[src/rtl/fp_addsub_seq_if.sv]
// fp_addsub_seq_if: start/done handshake bundle between the core and the FP add/sub unit.
// The master side drives the operands; the slave side returns status and result.
interface fp_addsub_seq_if #(
    parameter int EXP_W = 5,
    parameter int MAN_W = 10
);

    localparam int W = 1 + EXP_W + MAN_W;

    logic         start;
    logic         sub;
    logic [W-1:0] op_a;
    logic [W-1:0] op_b;
    logic         busy;
    logic         done;
    logic [W-1:0] result;
    logic         ovf;

    modport master (
        output start, sub, op_a, op_b,
        input  busy, done, result, ovf
    );

    modport slave (
        input  start, sub, op_a, op_b,
        output busy, done, result, ovf
    );

endinterface

[src/rtl/fp_addsub_seq.sv]
// fp_addsub_seq: multi-cycle floating-point add/subtract, one FSM state per cycle.
// Define FPADD_RNE_EN for round-to-nearest-even; otherwise results truncate toward zero.
module fp_addsub_seq #(
    parameter int EXP_W = 5,
    parameter int MAN_W = 10
) (
    input  logic           clk,
    input  logic           reset,
    fp_addsub_seq_if.slave bus
);

    localparam int W     = 1 + EXP_W + MAN_W;
    localparam int SW    = MAN_W + 4;
    localparam int SHMAX = MAN_W + 3;

    localparam logic [EXP_W:0] E_ONE = (EXP_W+1)'(1);
    localparam logic [EXP_W:0] E_MAX = {1'b0, {EXP_W{1'b1}}};

    typedef enum logic [2:0] {
        S_IDLE,
        S_ALIGN,
        S_ADD,
        S_NORM,
        S_ROUND,
        S_DONE
    } state_t;

    state_t           state_q, state_d;
    logic             sign_q, sign_d;
    logic             sgn_b_q, sgn_b_d;
    logic [EXP_W:0]   exp_q, exp_d;
    logic [EXP_W-1:0] exp_b_q, exp_b_d;
    logic [SW:0]      acc_q, acc_d;
    logic [SW-1:0]    opb_q, opb_d;
    logic [W-1:0]     result_q, result_d;
    logic             ovf_q, ovf_d;

    logic                   sa, sb;
    logic [EXP_W-1:0]       ea, eb;
    logic [MAN_W-1:0]       ma, mb;
    logic                   hid_a, hid_b;
    logic                   a_ge_b;

    assign sa    = bus.op_a[W-1];
    assign sb    = bus.op_b[W-1] ^ bus.sub;
    assign ea    = bus.op_a[W-2 -: EXP_W];
    assign eb    = bus.op_b[W-2 -: EXP_W];
    assign hid_a = |ea;
    assign hid_b = |eb;
    assign ma    = hid_a ? bus.op_a[MAN_W-1:0] : '0;
    assign mb    = hid_b ? bus.op_b[MAN_W-1:0] : '0;
    assign a_ge_b = {ea, ma} >= {eb, mb};

    // Alignment keeps everything shifted out as a single sticky bit.
    logic [31:0]   shamt;
    logic [SW-1:0] lost;
    logic [SW-1:0] opb_sh;

    assign shamt  = 32'(exp_q[EXP_W-1:0]) - 32'(exp_b_q);
    assign lost   = opb_q & ~({SW{1'b1}} << shamt);
    assign opb_sh = (shamt >= 32'(SHMAX))
                  ? {{(SW-1){1'b0}}, |opb_q}
                  : ((opb_q >> shamt) | {{(SW-1){1'b0}}, |lost});

    logic [SW:0] opb_ext;
    logic [SW:0] sum;

    assign opb_ext = {1'b0, opb_q};
    assign sum     = (sign_q == sgn_b_q) ? acc_q + opb_ext
                                         : acc_q - opb_ext;

    logic [MAN_W:0]   mant;
    logic             rnd_up;
    logic [MAN_W+1:0] mant_r;
    logic [MAN_W-1:0] man_fld;
    logic [EXP_W:0]   exp_r;

    assign mant = acc_q[SW-1:3];
`ifdef FPADD_RNE_EN
    assign rnd_up = acc_q[2] & (acc_q[1] | acc_q[0] | mant[0]);
`else
    assign rnd_up = 1'b0;
`endif
    assign mant_r  = {1'b0, mant} + (MAN_W+2)'(rnd_up);
    assign man_fld = mant_r[MAN_W+1] ? mant_r[MAN_W:1]
                                     : mant_r[MAN_W-1:0];
    assign exp_r   = exp_q + (EXP_W+1)'(mant_r[MAN_W+1]);

    always_comb begin
        state_d  = state_q;
        sign_d   = sign_q;
        sgn_b_d  = sgn_b_q;
        exp_d    = exp_q;
        exp_b_d  = exp_b_q;
        acc_d    = acc_q;
        opb_d    = opb_q;
        result_d = result_q;
        ovf_d    = ovf_q;
        unique case (state_q)
            S_IDLE: begin
                if (bus.start) begin
                    state_d = S_ALIGN;
                    ovf_d   = 1'b0;
                    if (a_ge_b) begin
                        sign_d  = sa;
                        sgn_b_d = sb;
                        exp_d   = {1'b0, ea};
                        exp_b_d = eb;
                        acc_d   = {1'b0, hid_a, ma, 3'b000};
                        opb_d   = {hid_b, mb, 3'b000};
                    end else begin
                        sign_d  = sb;
                        sgn_b_d = sa;
                        exp_d   = {1'b0, eb};
                        exp_b_d = ea;
                        acc_d   = {1'b0, hid_b, mb, 3'b000};
                        opb_d   = {hid_a, ma, 3'b000};
                    end
                end
            end
            S_ALIGN: begin
                opb_d   = opb_sh;
                state_d = S_ADD;
            end
            S_ADD: begin
                acc_d   = sum;
                state_d = S_NORM;
            end
            S_NORM: begin
                state_d = S_ROUND;
                if (acc_q == '0) begin
                    sign_d = 1'b0;
                    exp_d  = '0;
                end else if (acc_q[SW]) begin
                    acc_d = {1'b0, acc_q[SW:2], acc_q[1] | acc_q[0]};
                    exp_d = exp_q + E_ONE;
                end else if (!acc_q[SW-1]) begin
                    // exp_q == 0 downstream marks a flushed/zero result
                    if (exp_q <= E_ONE) begin
                        acc_d  = '0;
                        exp_d  = '0;
                        sign_d = 1'b0;
                    end else begin
                        acc_d = {acc_q[SW-1:0], 1'b0};
                        exp_d = exp_q - E_ONE;
                        if (!acc_q[SW-2]) begin
                            state_d = S_NORM;
                        end
                    end
                end
            end
            S_ROUND: begin
                state_d = S_DONE;
                if (exp_q == '0) begin
                    result_d = '0;
                end else if (exp_r > E_MAX) begin
                    result_d = {sign_q, {(W-1){1'b1}}};
                    ovf_d    = 1'b1;
                end else begin
                    result_d = {sign_q, exp_r[EXP_W-1:0], man_fld};
                end
            end
            S_DONE: begin
                state_d = S_IDLE;
            end
            default: begin
                state_d = S_IDLE;
            end
        endcase
    end

    always_ff @(posedge clk) begin
        if (reset) begin
            state_q  <= S_IDLE;
            sign_q   <= 1'b0;
            sgn_b_q  <= 1'b0;
            exp_q    <= '0;
            exp_b_q  <= '0;
            acc_q    <= '0;
            opb_q    <= '0;
            result_q <= '0;
            ovf_q    <= 1'b0;
        end else begin
            state_q  <= state_d;
            sign_q   <= sign_d;
            sgn_b_q  <= sgn_b_d;
            exp_q    <= exp_d;
            exp_b_q  <= exp_b_d;
            acc_q    <= acc_d;
            opb_q    <= opb_d;
            result_q <= result_d;
            ovf_q    <= ovf_d;
        end
    end

    assign bus.busy   = (state_q != S_IDLE) && (state_q != S_DONE);
    assign bus.done   = (state_q == S_DONE);
    assign bus.result = result_q;
    assign bus.ovf    = ovf_q;

endmodule

[src/flat_wrapper.sv]
// flat-port wrapper written by rule: the top's interface ports become plain ports
module fp_addsub_seq_flat 
#(
    parameter int EXP_W = 5,
    parameter int MAN_W = 10
)
  (clk, reset, bus_start, bus_sub, bus_op_a, bus_op_b, bus_busy, bus_done, bus_result, bus_ovf);
  fp_addsub_seq_if #(.EXP_W(EXP_W), .MAN_W(MAN_W)) bus_i ();
  input  logic clk;
  input  logic reset;
  input wire logic [$bits(bus_i.start)-1:0] bus_start;
  input wire logic [$bits(bus_i.sub)-1:0] bus_sub;
  input wire logic [$bits(bus_i.op_a)-1:0] bus_op_a;
  input wire logic [$bits(bus_i.op_b)-1:0] bus_op_b;
  output wire logic [$bits(bus_i.busy)-1:0] bus_busy;
  output wire logic [$bits(bus_i.done)-1:0] bus_done;
  output wire logic [$bits(bus_i.result)-1:0] bus_result;
  output wire logic [$bits(bus_i.ovf)-1:0] bus_ovf;
  assign bus_i.start = bus_start;
  assign bus_i.sub = bus_sub;
  assign bus_i.op_a = bus_op_a;
  assign bus_i.op_b = bus_op_b;
  assign bus_busy = bus_i.busy;
  assign bus_done = bus_i.done;
  assign bus_result = bus_i.result;
  assign bus_ovf = bus_i.ovf;
  fp_addsub_seq #(.EXP_W(EXP_W), .MAN_W(MAN_W)) u_core (.clk(clk), .reset(reset), .bus(bus_i));
endmodule
[config.mk]
export PLATFORM = ihp-sg13g2
export DESIGN_NAME = fp_addsub_seq_flat
export DESIGN_NICKNAME = d
export VERILOG_FILES = /design/src/rtl/fp_addsub_seq_if.sv /design/src/rtl/fp_addsub_seq.sv /design/src/flat_wrapper.sv
export SDC_FILE = /design/constraint.sdc
export NUM_CORES = 1
export LEC_CHECK = 0
export BUFFER_PORTS_ARGS = -buffer_cell sg13g2_buf_2
export CORE_ASPECT_RATIO = 0.6
export CORE_UTILIZATION = 37
export CTS_CLUSTER_SIZE = 4
export DETAILED_ROUTE_END_ITERATION = 6
export SYNTH_ARGS = -nofsm -noshare
export SYNTH_HDL_FRONTEND = slang
export SYNTH_SLANG_ARGS = --single-unit
[constraint.sdc]
create_clock -name clk -period 2.5 [get_ports clk]
set_input_delay 0.75 -clock clk [delete_from_list [all_inputs] [get_ports clk]]
set_output_delay 0.75 -clock clk [all_outputs]
set_load 0.1 [all_outputs]
[ihp-sg13g2_excerpts/config.mk]
# From ihp-sg13g2/config.mk (excerpt)
# A value set with ?= is a default, which the design's own settings replace.
export DONT_USE_CELLS += \
sg13g2_lgcp_1 \
sg13g2_sighold \
sg13g2_slgcp_1 \
sg13g2_dfrbp_2
export IO_PLACER_V ?= Metal2
export IO_PLACER_H ?= Metal3
export CORE_MARGIN ?= 17.5
export PLACE_DENSITY ?= 0.65
export MIN_ROUTING_LAYER    ?= Metal2
export MAX_ROUTING_LAYER    ?= Metal5
[ihp-sg13g2_excerpts/tech.lef]
# From ihp-sg13g2/lef/sg13g2_tech.lef (excerpt)
LAYER Metal1
  TYPE ROUTING ;
  DIRECTION HORIZONTAL ;
  PITCH 0.42 ;
  WIDTH 0.16 ;
END Metal1
LAYER Metal2
  TYPE ROUTING ;
  DIRECTION VERTICAL ;
  PITCH 0.48 ;
  WIDTH 0.20 ;
END Metal2
LAYER Metal3
  TYPE ROUTING ;
  DIRECTION HORIZONTAL ;
  PITCH 0.42 ;
  WIDTH 0.20 ;
END Metal3
LAYER Metal4
  TYPE ROUTING ;
  DIRECTION VERTICAL ;
  PITCH 0.48 ;
  WIDTH 0.20 ;
END Metal4
LAYER Metal5
  TYPE ROUTING ;
  DIRECTION HORIZONTAL ;
  PITCH 0.42 ;
  WIDTH 0.20 ;
END Metal5
# From ihp-sg13g2/lef/sg13g2_stdcell.lef (excerpt)
SITE CoreSite
  CLASS CORE ;
  SIZE 0.48 BY 3.78 ;
END CoreSite
[ihp-sg13g2_excerpts/setRC.tcl]
# From ihp-sg13g2/setRC.tcl (excerpt)
# Resistance in kohm and capacitance in pF, per um of wire. Final timing uses extracted values instead.
set_layer_rc -layer Metal2 -resistance 2.53519E-03 -capacitance 1.69121E-04
set_layer_rc -layer Metal3 -resistance 1.54329E-03 -capacitance 1.82832E-04
set_layer_rc -layer Metal4 -resistance 6.31424E-04 -capacitance 1.66454E-04
set_layer_rc -layer Metal5 -resistance 6.84051E-04 -capacitance 8.57431E-05
set_wire_rc -signal -resistance 2.07259E-03 -capacitance 1.73072E-04
set_wire_rc -clock -resistance 2.48603E-03 -capacitance 1.44812E-04
[ihp-sg13g2_excerpts/cells.lib]
/* Parts of the Liberty data used for synthesis and timing (excerpt, values as in the source).
   Cells: for some kinds of gate, the type with the most total area after synthesis (run 1). Some
   cells of the worst setup path after layout (run 1) are included. Delay tables are given for some
   arcs of that path. Of an arc's conditions, only those that set its delay on the path are kept.
   The other tables are samples, cut to their first index points. Everything else is left out. */
/* ihp-sg13g2/lib/sg13g2_stdcell_typ_1p20V_25C.lib */
library (sg13g2_stdcell_typ_1p20V_25C) {
  delay_model : table_lookup;
  capacitive_load_unit (1,pf);
  leakage_power_unit : "1pW";
  time_unit : "1ns";
  voltage_unit : "1V";
  nom_temperature : 25;
  nom_voltage : 1.2;
  operating_conditions (sg13g2_stdcell_typ_1p20V_25C) {
    process : 1;
    temperature : 25;
    voltage : 1.2;
  }
  lu_table_template (TIMING_DELAY_7x7ds1) {
    variable_1 : input_net_transition;
    variable_2 : total_output_net_capacitance;
  }
  power_lut_template (passive_POWER_7x1ds1) {
    variable_1 : input_transition_time;
  }
  cell (sg13g2_a221oi_1) {
    area : 14.5152;
    pin (Y) {
      direction : "output";
      function : "!((A1*A2)+(B1*B2)+C1)";
      max_capacitance : 0.3;
      timing () {
        related_pin : "B1";
        timing_sense : negative_unate;
        timing_type : combinational;
        when : "(A1 * !A2 * B2 * !C1)";
        cell_fall (TIMING_DELAY_7x7ds1) {
          index_1 ("0.0186, 0.0966, 0.174, 0.3294, 0.6408, 1.263, 2.5074");
          index_2 ("0.001, 0.0234, 0.039, 0.0648, 0.108, 0.18, 0.3");
          values ( \
            "0.0456987, 0.140543, 0.204977, 0.311165, 0.488858, 0.783945, 1.27583", \
            "0.0772352, 0.182867, 0.247744, 0.354006, 0.531577, 0.826971, 1.31864", \
            "0.0973099, 0.22022, 0.288454, 0.39594, 0.573366, 0.868583, 1.36089", \
            "0.125271, 0.279726, 0.35872, 0.474954, 0.656384, 0.951571, 1.4426", \
            "0.164035, 0.369101, 0.468489, 0.607673, 0.810948, 1.11896, 1.61198", \
            "0.214233, 0.495308, 0.626451, 0.807252, 1.05676, 1.41303, 1.94152", \
            "0.276867, 0.662791, 0.844992, 1.08689, 1.41815, 1.86809, 2.49803" \
          );
        }
      }
    }
    pin (A1) {
      direction : "input";
      capacitance : 0.00296655;
    }
    pin (A2) {
      direction : "input";
      capacitance : 0.00300247;
    }
    pin (B1) {
      direction : "input";
      capacitance : 0.00292453;
    }
    pin (B2) {
      direction : "input";
      capacitance : 0.00302059;
    }
    pin (C1) {
      direction : "input";
      capacitance : 0.0028559;
    }
  }
  cell (sg13g2_buf_1) {
    area : 7.2576;
    cell_leakage_power : 110.317;
    pin (X) {
      direction : "output";
      function : "A";
      max_capacitance : 0.3;
    }
    pin (A) {
      direction : "input";
      capacitance : 0.00226339;
    }
  }
  cell (sg13g2_dfrbpq_1) {
    area : 48.9888;
    cell_leakage_power : 510.516;
    pin (Q) {
      direction : "output";
      function : "IQ";
      max_capacitance : 0.3;
    }
    pin (CLK) {
      direction : "input";
      capacitance : 0.00276968;
      internal_power () {
        rise_power (passive_POWER_7x1ds1) {
          index_1 ("0.0186, 0.0966, 0.174");
          values ( \
            "0.0110468, 0.0106605, 0.0106869" \
          );
        }
      }
    }
    pin (D) {
      direction : "input";
      capacitance : 0.00141962;
    }
    pin (RESET_B) {
      direction : "input";
      capacitance : 0.00508666;
    }
    ff (IQ,IQN) {
      clear : "RESET_B'";
      clocked_on : "CLK";
      next_state : "D";
    }
  }
  cell (sg13g2_nand2_1) {
    area : 7.2576;
    cell_leakage_power : 81.2456;
    pin (Y) {
      direction : "output";
      function : "!(A*B)";
      max_capacitance : 0.3;
    }
    pin (A) {
      direction : "input";
      capacitance : 0.00288593;
    }
    pin (B) {
      direction : "input";
      capacitance : 0.00297812;
    }
  }
  cell (sg13g2_nor2_1) {
    area : 7.2576;
    cell_leakage_power : 82.9235;
    pin (Y) {
      direction : "output";
      function : "!(A+B)";
      max_capacitance : 0.3;
    }
    pin (A) {
      direction : "input";
      capacitance : 0.00304068;
    }
    pin (B) {
      direction : "input";
      capacitance : 0.00291906;
    }
  }
  cell (sg13g2_o21ai_1) {
    area : 9.072;
    cell_leakage_power : 126.64;
    pin (Y) {
      direction : "output";
      function : "!((A1+A2)*B1)";
      max_capacitance : 0.3;
    }
    pin (A1) {
      direction : "input";
      capacitance : 0.00337155;
    }
    pin (A2) {
      direction : "input";
      capacitance : 0.0033406;
    }
    pin (B1) {
      direction : "input";
      capacitance : 0.00320963;
    }
  }
  cell (sg13g2_xnor2_1) {
    area : 14.5152;
    pin (Y) {
      direction : "output";
      function : "!(A^B)";
      max_capacitance : 0.3;
      timing () {
        related_pin : "A";
        timing_sense : positive_unate;
        timing_type : combinational;
        when : "B";
        cell_fall (TIMING_DELAY_7x7ds1) {
          index_1 ("0.0186, 0.0966, 0.174, 0.3294, 0.6408, 1.263, 2.5074");
          index_2 ("0.001, 0.0234, 0.039, 0.0648, 0.108, 0.18, 0.3");
          values ( \
            "0.071193, 0.16795, 0.232227, 0.338121, 0.51493, 0.809684, 1.30039", \
            "0.106734, 0.203694, 0.26812, 0.374088, 0.551458, 0.84564, 1.33683", \
            "0.130174, 0.227612, 0.291968, 0.397946, 0.575111, 0.869976, 1.36067", \
            "0.163839, 0.262362, 0.326809, 0.43271, 0.609731, 0.904456, 1.39557", \
            "0.210486, 0.31224, 0.376005, 0.482153, 0.658833, 0.953468, 1.44452", \
            "0.269102, 0.378545, 0.442499, 0.54727, 0.723865, 1.01858, 1.50942", \
            "0.341313, 0.465667, 0.529794, 0.635591, 0.811128, 1.10565, 1.59615" \
          );
        }
      }
    }
    pin (A) {
      direction : "input";
      capacitance : 0.00562179;
    }
    pin (B) {
      direction : "input";
      capacitance : 0.00508831;
    }
  }
}
# Use of the excerpt's cells after synthesis (run 1)
synth_cell_usage:
  columns: ["cell_type", "n", "total_area_um2"]
  rows:
  - ["dfrbpq_1", 62, 3037.3]
  - ["o21ai_1", 107, 970.7]
  - ["nor2_1", 98, 711.2]
  - ["nand2_1", 96, 696.7]
  - ["buf_1", 85, 616.9]
  - ["xnor2_1", 37, 537.1]
  - ["a221oi_1", 27, 391.9]
  - ["types not in the excerpt (25)", 380, 4227.7]
  - ["total", 892, 11189.5]

# Slew, load and delay along the final worst setup path (run 1)
# Extracted parasitics: loads include the wires, and delays are computed at the effective capacitance, not at the whole load.
layout_launch:
  kind: "reg2reg"
  launch_clock_arrival_ns: 0.2955
layout_arcs:
  columns: ["cell_type", "pins", "edges", "input_wire_delay_ns", "input_transition_ns", "fanout", "load_cap_pF", "arc_delay_ns"]
  rows:
  - ["dfrbpq_2", "CLK to Q", "rise to fall", 0.0000, 0.0267, 3, 0.0253, 0.2034]
  - ["xnor2_1", "A to Y", "fall to fall", 0.0007, 0.0513, 1, 0.0119, 0.1333]
  - ["buf_8", "A to X", "fall to fall", 0.0002, 0.0884, 7, 0.0360, 0.1086]
  - ["buf_8", "A to X", "fall to fall", 0.0008, 0.0303, 2, 0.0109, 0.0721]
  - ["nor4_2", "A to Y", "fall to rise", 0.0001, 0.0201, 1, 0.0108, 0.1706]
  - ["nor3_2", "B to Y", "rise to fall", 0.0002, 0.1524, 1, 0.0090, 0.0792]
  - ["o21ai_1", "A1 to Y", "fall to rise", 0.0001, 0.0499, 2, 0.0071, 0.1212]
  - ["a221oi_1", "B2 to Y", "rise to fall", 0.0001, 0.1038, 1, 0.0048, 0.0994]
  - ["buf_4", "A to X", "fall to fall", 0.0000, 0.1080, 4, 0.0193, 0.1163]
  - ["a221oi_1", "B2 to Y", "fall to rise", 0.0003, 0.0317, 3, 0.0137, 0.2254]
  - ["or2_1", "A to X", "rise to rise", 0.0001, 0.2296, 4, 0.0182, 0.1820]
  - ["a221oi_1", "B1 to Y", "rise to fall", 0.0004, 0.0844, 1, 0.0072, 0.1012]
  - ["nor3_2", "B to Y", "fall to rise", 0.0001, 0.0918, 2, 0.0117, 0.1363]
  - ["buf_2", "A to X", "rise to rise", 0.0002, 0.1132, 2, 0.0082, 0.1099]
  - ["buf_1", "A to X", "rise to rise", 0.0001, 0.0320, 1, 0.0054, 0.0682]
  - ["o21ai_1", "A2 to Y", "rise to fall", 0.0000, 0.0315, 2, 0.0097, 0.0804]
  - ["a21oi_1", "A2 to Y", "fall to rise", 0.0001, 0.1062, 1, 0.0054, 0.1124]
  - ["o21ai_1", "A1 to Y", "rise to fall", 0.0000, 0.0839, 1, 0.0055, 0.0895]
  - ["a21oi_1", "A1 to Y", "fall to rise", 0.0000, 0.0767, 1, 0.0021, 0.0729]
layout_path_end:
  arrival_time_ns: 2.5812
  required_time_ns: 2.6643
  setup_slack_ns: 0.0831

==> summary.md, run 1 <==
| Metric | Value |
|---|---|
| Outcome | `complete, but fails checks` |
| Failing checks | `fanout limit` |
| Avg Inst Size Synth | `12.5 sq um` |
| Most instantiated cells after synthesis | `107 x o21ai_1, 98 x nor2_1, 96 x nand2_1` |
| Fillers | `approximately 1800` |
| Pwr Density | `374 nW/um^2` |
| Max-slew violations | `0` |
| Core area | `29700 sq um` |
| Top layer in use | `Metal5` |
| Area Overhead vs Synth | `21.4%` |
| Yosys top cell by area | `dfrbpq_1` |
| TritonCTS clock tree | `done` |
| Max_slew headroom | `83.6%` |
| Share of the synthesized area in the top cell type | `27.1%` |
| Clock latency at the later pin of the worst-skew pair | `300 ps` |
| DRC violations left | `0` |
| CTS sink cnt | `62` |
| DRT Pass-1 Iters | `4` |
| Crit path DAT | `2580 ps` |
| Well Taps | `0` |
| Simple-gate area share of the yosys netlist | `26.2%` |
| Worst Clk Skew | `7.93 ps` |
| Clock transition at path regs | `30 ps` |
| CTS Hold Bufs | `0` |
| Max IR drop VDD | `about 9 mV` |
| H-tree Lvls | `4` |
| Wire length per cell | `approximately 27 microns` |
| Hold Startpoint | `u_core.bus.result[6]` |
| Final period util | `between 90% and 100%` |
| WL final | `29700 microns` |
| RD Place Congestion | `0.569` |
| Min cycle time layout | `2420 ps` |
| Setup TNS | `0 ps` |
| DP Wirelength | `24000 microns` |
| Die height | `170 microns` |
| Compound-Gate Fraction of Synth Area | `about 23%` |
| Nets@finish | `1130` |
| R2R depth | `18` |
| Fmax | `414 MHz` |
| Final setup violation count | `0` |
| WL Metal3 | `15100 microns` |
| Max-Cap Viols | `0` |
| Hold Crit Depth | `2` |
| N_diodes | `0` |
| Largest family of logic cells by synthesized area | `simple AND/OR/NAND/NOR gates` |
| Crit path max fanout | `7` |
| Hold Path End | `u_core.bus.result[6]` |
| CP Class | `reg -> reg` |
| Largest net degree at the start of global routing | `17` |
| CTS max path bufs | `2` |
| # rows | `35` |
| RR Startpoint | `u_core.sgn_b_q` |
| Yosys cell types | `32` |
| Antenna-violating nets left | `0` |
| Startpoint Class | `flop` |
| Mux contribution to synthesized area | `8.45%` |
| Final Hold Vio Count | `0` |
| Starting Density | `37.7%` |
| Die area | `roughly 44000 sq um` |
| Flop2flop setup slack | `80 ps` |
| Hold Crit Class | `reg -> reg` |
| Power Total | `5080 uW` |
| Data required time of the worst path | `2660 ps` |
| Overall via count from detail_route | `~7000` |
| GR Overflow Total | `0` |
| Top-level I/O count | `55` |
| Initial antenna violation count | `0` |
| Synth Register Bits | `62` |
| Die W | `260 microns` |
| Metal2 wire length | `13300 microns` |
| Max-fanout violation count | `1` |
| Most frequent cell after synthesis | `o21ai_1` |
| CTS buffer count | `17` |
| Share of post-route cells with drive strength above 1 | `a little over a tenth` |
| Synth area leaders | `dfrbpq_1 27%, o21ai_1 8.7%, nor2_1 6.4%, nand2_1 6.2%, buf_1 5.5%` |
| Vias in the first global route | `~7100` |
| Via density per instance | `6.41` |
| FF-to-FF End | `u_core.acc_q[13]` |
| Drt initial violations | `462` |
| All-Layer GR Usage | `a little under 9%` |
| Clk Tree Root Cell | `buf_8` |
| Leakage | `1.07 uW` |
| First-pass GRT wire length | `45400 microns` |
| Yosys warnings | `1` |
| Register area share after synthesis | `27.1%` |
| Measured slew at the worst slew-check pin | `411 ps` |
| DR WL Metal4 | `1190 microns` |
| Main synth FF type | `dfrbpq_1` |
| RSZ-0062 raised after global routing | `yes` |
| PortBufs | `54` |
| Xor and xnor area share after synthesis | `6.75%` |
| Synth Cell Area | `about 11000 sq um` |
| Crit end category | `flop` |
| Syn Inst Count | `892` |
-- metrics by stage --
stage                     utilization (%)  cell area, sq um  setup slack (ps)  hold slack (ps)  instances
after floorplan                         -             11700              19.0              291        953
after global placement               42.0             12500              -195              285       1052
after detailed placement             42.0             12500              -323              287       1052
after CTS                            44.6             13200              1.96              295       1072
after global routing                 45.8             13600              -166              309       1094
final                                45.8             13600              83.1              291       1094
-- cells by family (layout without fill, tap and decap cells) --
family                    after synthesis  count (layout)
muxes                                  40              40
AOI/OAI and AO/OA                     254             254
DFF                                    62              62
and+or+nand+nor                       352             352
buffers and inverters                 131             272
xor gates and xnor gates               52              52
other                                   1              62
-- cell usage in the layout, fill, tap and decap left out, types with 5 or more instances in the layout --
master    count
a21o_1        6
a21oi_1      64
a221oi_1     27
a22oi_1      45
and2_1       19
buf_1       138
buf_16       16
buf_2        68
buf_4         6
buf_8         7
dfrbpq_1     59
inv_1        37
mux2_1       29
mux4_1       11
nand2_1      92
nand2b_1     17
nand3_1      25
nand4_1       7
nor2_1       96
nor2b_1      18
nor3_1       40
nor3_2        5
nor4_1        8
o21ai_1     107
tiehi        62
xnor2_1      37
xor2_1       15
-- what timing repair did --
item / in CTS / in global routing
setup endpoints to repair: 3 / 31
setup buffers: 1 / 24
endpoints found under the hold margin: 0 / 0
gates resized for setup: 0 / 41
pin swaps: 2 / 30
-- per-layer routing --
metal | up-vias | global-route usage [%]
Metal4 | 21 | 0.171
Metal1 | 3522 | -
Metal5 | - | 0
Metal2 | 3213 | 18.7
Metal3 | 258 | 16.5
-- layout make-up --
class / count / area (sq um) / share of cell area [%]
clock buffer: 17 / 749 / 5.51
timing repair buffer: 218 / 1850 / 13.6
inverter: 35 / 191 / 1.40
sequential: 62 / 3040 / 22.4
clock inverter: 2 / 10.9 / 0.0801
multi-input combinational: 698 / 7300 / 53.7
tie: 62 / 450 / 3.31
-- sequential cells by signal, indices dropped and copies added, names as in the netlist --
name / flops
u_core.bus.result: 16
u_core.bus.ovf: 1
u_core.acc_q: 15
u_core.exp_q: 6
u_core.sign_q: 1
u_core.exp_b_q: 5
u_core.state_q: 3
u_core.opb_q: 14
u_core.sgn_b_q: 1
-- where the power goes --
part	internal [uW]	total [uW]	switching, uW
Combinational	868	2140	1270
Sequential	1500	1590	89.3
Clock	958	1350	392
Total	3330	5080	1750
-- worst max path at each step --
stage | from | endpoint | cells after the start
after floorplan | bus_op_a[11] | u_core.acc_q[3] | 14
after global placement | bus_op_a[11] | u_core.opb_q[4] | 13
after detailed placement | bus_op_a[11] | u_core.opb_q[4] | 13
after CTS | u_core.sign_q | u_core.acc_q[14] | 16
after global routing | u_core.sgn_b_q | u_core.acc_q[12] | 17
final | u_core.sgn_b_q | u_core.acc_q[13] | 18
-- critical path, cell delays in order (launching register included) --
cell	delay (ps)
dfrbpq_2	200
xnor2_1	130
buf_8	110
buf_8	70
nor4_2	170
nor3_2	80
o21ai_1	120
a221oi_1	100
buf_4	120
a221oi_1	230
or2_1	180
a221oi_1	100
nor3_2	140
buf_2	110
buf_1	70
o21ai_1	80
a21oi_1	110
o21ai_1	90
a21oi_1	70
No activity file was read; power rests on OpenSTA's default activity.
==> run 2: changes to the inputs <==
==> constraint.sdc (replaced) <==
create_clock -name clk -period 3 [get_ports clk]
set_input_delay 0.9 -clock clk [delete_from_list [all_inputs] [get_ports clk]]
set_output_delay 0.9 -clock clk [all_outputs]
set_load 0.1 [all_outputs]
==> run 2 against run 1 <==
The flow still finishes with violations (fanout limit). Via count decreased by 6.3%. Die area stayed put. Sequential share of layout area up 1.1 points. Utilization fell by 2.3 points. Sequential cell count did not move. Cell area fell by 5.0%. Fmax down 14%. Hold slack hardly changed. Clock skew down 2.8 ps.
==> summary.md, run 2 (synthesis results as in run 1) <==
| Metric | Value |
|---|---|
| Outcome | `complete, but fails checks` |
| Failing checks | `fanout limit` |
| CTS max path bufs | `2` |
| RR Startpoint | `u_core.sign_q` |
| Die height | `170 microns` |
| Top-level I/O count | `55` |
| Area Overhead vs Synth | `15.3%` |
| RD Place Congestion | `0.520` |
| Crit-path max cell delay | `350 ps` |
| CP max stage cell | `xnor2_1` |
| H-tree Lvls | `4` |
| Crit path max fanout | `7` |
| Hold Startpoint | `u_core.bus.result[1]` |
| Max-Cap Viols | `0` |
| PortBufs | `54` |
| TritonCTS clock tree | `done` |
| Worst Clk Skew | `5.09 ps` |
| Clock transition at path regs | `~30 ps` |
| CTS Hold Bufs | `0` |
| Via density per instance | `6.39` |
| Share of power burned in registers | `32.6%` |
| Sw power | `1410 uW` |
| Well Taps | `0` |
| CTS sink cnt | `62` |
| Share of post-route cells with drive strength above 1 | `7.97%` |
| Largest net degree at the start of global routing | `17` |
| Max-slew violations | `0` |
| Flop2flop setup slack | `180 ps` |
| CP Cell Sequence | `xnor2_1, buf_1, a21oi_2, xnor2_1, o21ai_1, nor3_1, a221oi_1, or2_1, a221oi_1, nor3_2, a221oi_1, or4_1, mux2_1, o21ai_1` |
| Wire length per cell | `28.4 microns` |
| DRT Pass-1 Iters | `5` |
| GR Overflow Total | `0` |
| DP Wirelength | `23800 microns` |
| Sw Share | `approximately a third` |
| Clk Tree Root Cell | `buf_8` |
| Starting Density | `37.7%` |
| CTS resizes | `0` |
| Place WS | `0.819 ps` |
| Initial antenna violation count | `0` |
| Fmax | `between 300 and 400 MHz` |
| DRC violations left | `0` |
| Pwr Density | `between 300 and 400 nW/um^2` |
| Comb pwr share | `39.9%` |
| Final period util | `93.9%` |
| Crit path DAT | `about 3000 ps` |
| Final setup violation count | `0` |
| Final core area utilization | `a little over two fifths` |
| Hold Crit Depth | `2` |
| Measured slew at the worst slew-check pin | `460 ps` |
| Setup TNS | `0 ps` |
| Final Hold Vio Count | `0` |
| All-Layer GR Usage | `just under 9%` |
| Max_slew headroom | `81.7%` |
| Hold Crit Class | `reg -> reg` |
| R2R depth | `14` |
| Commonest non-fill, non-tap cells in the layout | `107 x o21ai_1, 98 x nor2_1, 96 x nand2_1` |
| RSZ-0062 raised after global routing | `no` |
| Max IR drop VDD | `4.25 mV` |
| Placed Cells | `a little over 1000` |
| # rows | `35` |
| Max reg flops | `16` |
| Postcts setup bufs | `0` |
| Internal power | `2700 uW` |
| N_diodes | `0` |
| Min cycle time layout | `2820 ps` |
| Setup slack after layout | `184 ps` |
| Most common cell after layout, fill and taps aside | `o21ai_1` |
| Overall via count from detail_route | `6573` |
| CTS buffer count | `17` |
| First-pass GRT wire length | `45200 microns` |
| Core area | `29700 sq um` |
| Nets@finish | `roughly 1100` |
| Die area | `44000 sq um` |
| Leakage | `1.10 uW` |
| WL final | `approximately 29000 microns` |
| Data required time of the worst path | `3170 ps` |
| Antenna-violating nets left | `0` |
| Crit end category | `flop` |
| Clock latency at the later pin of the worst-skew pair | `300 ps` |
| Startpoint Class | `flop` |
| Hold slack | `292 ps` |
| Clock power share | `27.4%` |
| Vias in the first global route | `6821` |
| Final std cells w/o fill | `1029` |
| FF-to-FF End | `u_core.acc_q[14]` |
| CP Class | `reg -> reg` |
| Die W | `260 microns` |
| Drt initial violations | `about 380` |
| Hold Path End | `u_core.bus.result[1]` |
| Cell mode on critical path | `a221oi_1` |
| Max-fanout violation count | `1` |
[run 2: power groups by stage]
stage	Combinational (uW)	Sequential, uW	Clock, uW
after floorplan	1260	1290	0
after global placement	1580	1350	0
after detailed placement	1590	1350	0
after CTS	1600	1340	1140
after global routing	1790	1350	1180
final	1640	1340	1130
[run 2: critical path: cells and delay by family (launching register included)]
family	cells	cell delay, ps
simple gates	4	730
compound gates	6	790
xor+xnor	2	610
buf+inv	1	190
mux	1	140
flops	1	240
[run 2: final cells by class]
class | count | area, sq um
clock buffer | 17 | 749
clock inverter | 2 | 10.9
fill | 1899 | 16700
inverter | 35 | 191
multi-input combinational | 698 | 7200
sequential | 62 | 3040
tie | 62 | 450
timing repair buffer | 153 | 1260
[run 2: how the worst max path moves through the flow]
stage	startpoint	to	slack, ps	cells past startpoint
final	u_core.sign_q	u_core.acc_q[14]	180	14
after global routing	u_core.sign_q	u_core.acc_q[11]	20	13
after CTS	u_core.sign_q	u_core.acc_q[14]	240	14
after detailed placement	bus_op_a[11]	u_core.opb_q[4]	0.8	15
after global placement	bus_op_a[11]	u_core.opb_q[4]	110	15
after floorplan	bus_op_a[11]	u_core.acc_q[5]	190	15
[run 2: stage by stage]
stage | total power, uW | instance area [sq um]
floorplan | 2550 | 11600
detailed placement | 2940 | 12100
finish | 4120 | 12900
global placement | 2930 | 12100
CTS | 4080 | 12900
global route | 4320 | 12900
[run 2: routing by layer]
layer	global-route usage [%]	routed length, microns	vias up
Metal4	0.111	704	12
Metal5	0.124	141	-
Metal3	17.2	15800	157
Metal2	17.7	12600	3024
Metal1	-	-	3380
